## src/rtl/common_types_pkg.sv

```systemverilog
// Shared pipeline types: word/register widths, memory-stage FSM states,
// access sizes (same encoding as the control unit's reg_wr_mem) and the MEM/WB latch layout.
package common_types_pkg;

    typedef logic [31:0] word_t;
    typedef logic [4:0]  reg_t;

    typedef enum logic {
        IDLE = 1'b0,
        BUSY = 1'b1
    } mem_state_t;

    typedef enum logic [1:0] {
        BYTE = 2'd0,
        HALF = 2'd1,
        WORD = 2'd2
    } mem_size_t;

    typedef struct packed {
        word_t       pc;
        logic        halt;
        reg_t        rd;
        logic [1:0]  reg_wr_src;
        logic [1:0]  reg_wr_mem;
        logic        reg_wr_mem_signed;
        word_t       alu_out;
        word_t       dload;
    } mwb_latch_t;

endpackage

```

## src/rtl/dmem_lane_align.sv

```systemverilog
// Byte-lane steering between the core and a 32-bit data memory:
// store strobes/replicated write data, and right-justified load data.
module dmem_lane_align
    import common_types_pkg::*;
(
    input  mem_size_t   size,
    input  logic [1:0]  offset,
    input  word_t       store_data,
    input  word_t       rdata,
    output logic [3:0]  strb,
    output word_t       wdata,
    output word_t       dload
);

    // Replicating the store data lets the strobes alone pick the lanes.
    always_comb begin
        case (size)
            BYTE: begin
                strb  = 4'b0001 << offset;
                wdata = {4{store_data[7:0]}};
            end
            HALF: begin
                strb  = 4'b0011 << offset;
                wdata = {2{store_data[15:0]}};
            end
            default: begin
                strb  = 4'b1111;
                wdata = store_data;
            end
        endcase
    end

    assign dload = rdata >> {offset, 3'b000};

endmodule

```

## src/rtl/memory_stage.sv

```systemverilog
// RISC-V memory stage: data-memory req/ready handshake, stall generation and MEM/WB latch.
// Optional MEM_MISALIGN_CHECK_EN turns misaligned half/word accesses into halts instead of bus cycles.
module memory_stage
    import common_types_pkg::*;
(
    input  logic        CLK,
    input  logic        nRST,
    input  logic        ex_valid,
    input  word_t       ex_pc,
    input  word_t       ex_alu_out,
    input  word_t       ex_store_data,
    input  logic        ex_halt,
    input  reg_t        ex_rd,
    input  logic [1:0]  ex_reg_wr_src,
    input  logic [1:0]  ex_reg_wr_mem,
    input  logic        ex_reg_wr_mem_signed,
    input  logic        ex_dmem_rd,
    input  logic        ex_dmem_wr,
    output logic        dmem_req,
    output logic        dmem_wen,
    output word_t       dmem_addr,
    output word_t       dmem_wdata,
    output logic [3:0]  dmem_strb,
    input  logic        dmem_ready,
    input  word_t       dmem_rdata,
    input  logic        mwb_en,
    input  logic        mwb_flush,
    output logic        mem_stall,
    output word_t       mwb_pc,
    output logic        mwb_halt,
    output reg_t        mwb_rd,
    output logic [1:0]  mwb_reg_wr_src,
    output logic [1:0]  mwb_reg_wr_mem,
    output logic        mwb_reg_wr_mem_signed,
    output word_t       mwb_alu_out,
    output word_t       mwb_dload
);

    mem_state_t  state;
    word_t       req_addr;
    word_t       req_wdata;
    logic [3:0]  req_strb;
    logic        req_wen;
    logic        req_killed;
    mwb_latch_t  mwb_q;

    logic        access;
    logic        misaligned;
    logic        bus_access;
    logic        busy;
    logic        load_done;
    logic [1:0]  lane_off;
    logic [3:0]  ex_strb;
    word_t       ex_wdata;
    word_t       aligned_load;
    mem_size_t   ex_size;

    assign access  = ex_valid & (ex_dmem_rd | ex_dmem_wr);
    assign ex_size = mem_size_t'(ex_reg_wr_mem);
    assign busy    = (state == BUSY);

`ifdef MEM_MISALIGN_CHECK_EN
    assign misaligned = access & (((ex_size == HALF) && (ex_alu_out[1:0] == 2'd3)) ||
                                  ((ex_size == WORD) && (ex_alu_out[1:0] != 2'd0)));
`else
    assign misaligned = 1'b0;
`endif

    assign bus_access = access & ~misaligned;

    // While waiting, read data must be shifted by the offset of the request in flight.
    assign lane_off = busy ? req_addr[1:0] : ex_alu_out[1:0];

    dmem_lane_align u_lane_align (
        .size       (ex_size),
        .offset     (lane_off),
        .store_data (ex_store_data),
        .rdata      (dmem_rdata),
        .strb       (ex_strb),
        .wdata      (ex_wdata),
        .dload      (aligned_load)
    );

    always_comb begin
        dmem_req   = 1'b0;
        dmem_wen   = 1'b0;
        mem_stall  = 1'b0;
        dmem_addr  = {ex_alu_out[31:2], 2'b00};
        dmem_wdata = ex_wdata;
        dmem_strb  = ex_strb;
        if (nRST && busy) begin
            dmem_req   = 1'b1;
            dmem_wen   = req_wen;
            dmem_addr  = {req_addr[31:2], 2'b00};
            dmem_wdata = req_wdata;
            dmem_strb  = req_strb;
            mem_stall  = ~dmem_ready;
        end else if (nRST && bus_access) begin
            dmem_req   = 1'b1;
            dmem_wen   = ex_dmem_wr;
            mem_stall  = ~dmem_ready;
        end
    end

    assign load_done = dmem_req & dmem_ready & ~dmem_wen;

    // req_killed remembers a flush that arrived while the transaction was still waiting.
    always_ff @(posedge CLK or negedge nRST) begin
        if (!nRST) begin
            state      <= IDLE;
            req_addr   <= '0;
            req_wdata  <= '0;
            req_strb   <= '0;
            req_wen    <= 1'b0;
            req_killed <= 1'b0;
        end else begin
            case (state)
                IDLE: begin
                    if (bus_access && !dmem_ready) begin
                        state      <= BUSY;
                        req_addr   <= ex_alu_out;
                        req_wdata  <= ex_wdata;
                        req_strb   <= ex_strb;
                        req_wen    <= ex_dmem_wr;
                        req_killed <= mwb_flush;
                    end
                end
                BUSY: begin
                    if (dmem_ready) begin
                        state      <= IDLE;
                        req_killed <= 1'b0;
                    end else if (mwb_flush) begin
                        req_killed <= 1'b1;
                    end
                end
                default: state <= IDLE;
            endcase
        end
    end

    always_ff @(posedge CLK or negedge nRST) begin
        if (!nRST) begin
            mwb_q <= '0;
        end else if (mwb_flush) begin
            mwb_q <= '0;
        end else if (mwb_en && !mem_stall) begin
            if (busy && req_killed) begin
                mwb_q <= '0;
            end else begin
                mwb_q.pc                <= ex_pc;
                mwb_q.halt              <= ex_halt | misaligned;
                mwb_q.rd                <= ex_rd;
                mwb_q.reg_wr_src        <= ex_reg_wr_src;
                mwb_q.reg_wr_mem        <= ex_reg_wr_mem;
                mwb_q.reg_wr_mem_signed <= ex_reg_wr_mem_signed;
                mwb_q.alu_out           <= ex_alu_out;
                mwb_q.dload             <= load_done ? aligned_load : '0;
            end
        end
    end

    assign mwb_pc                = mwb_q.pc;
    assign mwb_halt              = mwb_q.halt;
    assign mwb_rd                = mwb_q.rd;
    assign mwb_reg_wr_src        = mwb_q.reg_wr_src;
    assign mwb_reg_wr_mem        = mwb_q.reg_wr_mem;
    assign mwb_reg_wr_mem_signed = mwb_q.reg_wr_mem_signed;
    assign mwb_alu_out           = mwb_q.alu_out;
    assign mwb_dload             = mwb_q.dload;

endmodule

```

## config.mk

```make
export PLATFORM = ihp-sg13g2
export DESIGN_NAME = memory_stage
export DESIGN_NICKNAME = d
export VERILOG_FILES = /design/src/rtl/common_types_pkg.sv /design/src/rtl/dmem_lane_align.sv /design/src/rtl/memory_stage.sv
export SDC_FILE = /design/constraint.sdc
export NUM_CORES = 1
export LEC_CHECK = 0
export ABC_AREA = 1
export BUFFER_PORTS_ARGS = -buffer_cell sg13g2_buf_2
export CAP_MARGIN = 40
export CORE_MARGIN = 18
export CORE_UTILIZATION = 40
export CTS_CLUSTER_SIZE = 8
export DETAILED_ROUTE_END_ITERATION = 7
export PLACE_DENSITY = 0.66
export SYNTH_ARGS = -nofsm -noshare
export SYNTH_HDL_FRONTEND = slang
export SYNTH_SLANG_ARGS = --single-unit
```

## constraint.sdc

```tcl
create_clock -name CLK -period 0.9 [get_ports CLK]
set_input_delay 0.135 -clock CLK [delete_from_list [all_inputs] [get_ports CLK]]
set_output_delay 0.135 -clock CLK [all_outputs]
set_load 0.03 [all_outputs]
```

==> results_tabular.tex <==
\begin{tabular}{lr}
\hline
Metric & Value \\
\hline
\multicolumn{2}{l}{\textbf{Critical path}} \\
Kind of end point of the critical path & output port \\
Required arrival time at the worst endpoint & 0.76 ns \\
CP max FO & 8 \\
Arrival time worst endpoint & 1.30 ns \\
Type of the setup path with the least slack & reg2out \\
Launching element type of the critical path & flop \\
\multicolumn{2}{l}{\textbf{Floorplan}} \\
Well-tap cell count & 0 \\
Starting density of the core & 0.406 \\
Total Die Area & 57000 um\^{}2 \\
Width of the die & 239 um \\
Core area & 40600 um\^{}2 \\
Num ports & 325 \\
Site Rows & 53 \\
Height of the chip & 239 um \\
\multicolumn{2}{l}{\textbf{Clocking}} \\
Sink Count & 178 \\
CTS root buffer & buf\_8 \\
Deepest clock path buffer count & 3 \\
CTS clk-pin slew, worst paths & 0.03 ns \\
CTS tree & done \\
Number of buffers created by CTS & 49 \\
CTS HTree Levels & 5 \\
Clock latency reported for the late side of the worst-skew pair & 0.37 ns \\
\multicolumn{2}{l}{\textbf{Job}} \\
Number of max-cap violations & 0 \\
\multicolumn{2}{l}{\textbf{Power and ir drop}} \\
Power density cells & 903 nW/um\^{}2 \\
Peak supply drop & 28.5 mV \\
Sum of internal, switching and leakage power & 25.3 mW \\
Leakage component of the power & 1090 nW \\
\multicolumn{2}{l}{\textbf{Yosys}} \\
Number of flip-flops and latches in the synthesized netlist & 178 \\
Per-instance average area after synthesis & 14.3 um\^{}2 \\
Cell taking the most area after synthesis & dfrbpq\_1 \\
Sequential share of the synthesized area & 0.530 \\
Post-synthesis instance area & 16500 um\^{}2 \\
Yosys warnings & 1 \\
Cells taking the most area after synthesis & dfrbpq\_1, nand2\_1, o21ai\_1 \\
Proportion of netlist area held by the largest area contributor & 0.530 \\
Cell count after synthesis & 1150 \\
Number of library cell types mapped by synthesis & 24 \\
\multicolumn{2}{l}{\textbf{Layout}} \\
Most frequent cells in the layout & buf\_2, nand2\_1, o21ai\_1 \\
Register area & 8720 um\^{}2 \\
Most frequent standard cell in the layout excluding fill and tap cells & buf\_2 \\
Layout cell share with drive strength beyond 1 & 0.403 \\
Filler cells & 1896 \\
Area taken by multi-input logic gates & 6610 um\^{}2 \\
Antenna diode instance count & 0 \\
NumNets Final & 1980 \\
Synthesis-to-finish area growth & 70.5\% \\
\multicolumn{2}{l}{\textbf{Detailed routing}} \\
DRC viols & 0 \\
Post-Route WL & 50100 um \\
Pre-antenna DRT Iters & 5 \\
Detail Route Antenna Nets & 0 \\
Via-to-Cell Ratio & 5.40 \\
Routed length per instance & 27.2 um \\
Number of vias in the routed layout & 9971 \\
DRC marker count from the first detailed-route iteration & 746 \\
\multicolumn{2}{l}{\textbf{Timing}} \\
Total of endpoints with negative setup slack in the final report & 247 \\
Worst Max-Slew Pin Slew & 0.253 ns \\
Slew Limit Headroom & 0.899 \\
Setup total negative slack & -75.49 ns \\
Endpoints failing hold & 0 \\
Post-route clock period utilization & 1.59 \\
Final worst clock skew & 0.00540 ns \\
Final Worst Setup Slack & -0.533 ns \\
Max-fanout violation count & 1 \\
Number of max-slew violations in the final report & 0 \\
RSZ-0062 raised after global routing & true \\
Clock period minus final worst setup slack & 1.43 ns \\
Fmax & 698 MHz \\
\multicolumn{2}{l}{\textbf{Global routing}} \\
GR Overflow Total & 0 \\
Total global-route track usage & 0.109 \\
Pin count of the biggest net entering global routing & 17 \\
Vias in the first global route & 10100 \\
Number of antenna violations at the first check in global routing & 0 \\
Global-route wire length before repair & 72500 um \\
\multicolumn{2}{l}{\textbf{Min path}} \\
Worst min-delay path class & in2reg \\
\multicolumn{2}{l}{\textbf{Place}} \\
Total of buffers placed on input and output ports & 322 \\
Pre-CTS setup slack & -0.413 ns \\
Global placement routability congestion & 0.596 \\
Total half-perimeter wirelength after legalization and detailed placement & 35500 um \\
\multicolumn{2}{l}{\textbf{Run status}} \\
Result of the run & finished with violations \\
Violations in the final reports & fanout limit, setup timing \\
\hline
\end{tabular}
-- Yosys cell counts --
cell type    n
inv_1      171
inv_2        1
nor2_2       2
nand2_2      8
o21ai_1    196
buf_2       17
mux2_1       1
nor3_2       1
nor2b_2      1
nor3_1       1
dfrbpq_1   178
a22oi_1      2
buf_4       10
buf_1       32
inv_4        3
nor2b_1      1
a21o_1       1
nand3_1     51
buf_8       16
nor2_1      77
tielo        1
nand2_1    328
or2_1        1
a21oi_1     50
-- flip-flops by register name, indices dropped and copies added (netlist names) --
name	flops
mwb_reg_wr_mem_signed	1
busy	1
mwb_pc	32
mwb_reg_wr_mem	2
req_addr	32
req_killed	1
req_wen	1
req_wdata	32
mwb_halt	1
mwb_alu_out	32
mwb_reg_wr_src	2
mwb_dload	32
mwb_rd	5
req_strb	4
-- cell type report --
type	instances	share of cell area
Timing Repair Buffer	706	0.361
Clock buffer	49	0.0536
Multi-Input combinational cell	721	0.236
Tie cell	2	0.000517
Sequential cell	178	0.311
Inverter	175	0.0360
Clock inverter	14	0.00272
-- worst max-delay path, cell delays in order, from the launching register on --
cell	delay, ns
dfrbpq_2	0.22
nand2_2	0.12
buf_8	0.12
buf_16	0.08
buf_2	0.08
buf_8	0.07
nor2_2	0.06
a21oi_2	0.06
buf_8	0.10
-- power by group --
group	internal [mW]	switching (mW)
Sequential	11.9	0.313
Clock	5.32	2.66
Combinational	2.57	2.59
Total	19.8	5.56
-- worst paths after layout --
kind                                                to  slack [ns]  cells after the start                      start
min in group asynchronous          req_wen$_DFFE_PN0P_        0.10                      2                       nRST
min reg2reg                  mwb_dload[26]$_DFFE_PN0P_        0.29                      2  mwb_dload[26]$_DFFE_PN0P_
max reg2reg                mwb_alu_out[18]$_DFFE_PN0P_       -0.38                     11             busy$_DFF_PN0_
min                             req_killed$_DFFE_PN0P_        0.05                      4                  mwb_flush
max in group asynchronous   mwb_alu_out[6]$_DFFE_PN0P_        0.13                      5                       nRST
max                                      dmem_addr[24]       -0.53                      8             busy$_DFF_PN0_
-- metrics by stage --
step | hold slack [ns] | std cells | instance area, um^2 | utilization
floorplan | 0.225 | 1151 | 17100 | -
detailed placement | 0.281 | 1658 | 21500 | 0.529
CTS | 0.0266 | 1829 | 26800 | 0.661
finish | 0.0538 | 1845 | 28100 | 0.691
global route | 0.0329 | 1845 | 28100 | 0.691
global placement | 0.278 | 1656 | 21500 | 0.529
-- per-layer routing --
metal | GRT usage | up-vias | wire, um
Metal5 | 0 | - | 0
Metal1 | - | 5105 | -
Metal3 | 0.162 | 258 | 20400
Metal4 | 0.00364 | 0 | 1740
Metal2 | 0.285 | 4608 | 28000
-- timing repair --
action,4_1_cts,5_1_grt
cloned,0,0
setup buffers,32,22
resized for setup,278,156
endpoints found under the setup margin,247,257
hold buffers,77,0
pin swaps,36,29
hold endpoints to repair,105,0
-- logic make-up after synthesis --
logic type / Yosys count / share of synthesized area
compound gates: 249 / 0.138
buf+inv: 250 / 0.114
flops: 178 / 0.530
mux: 1 / 0.00110
other cells: 1 / 0.000441
simple gates: 471 / 0.217
No activity file was read; power rests on OpenSTA's default activity.
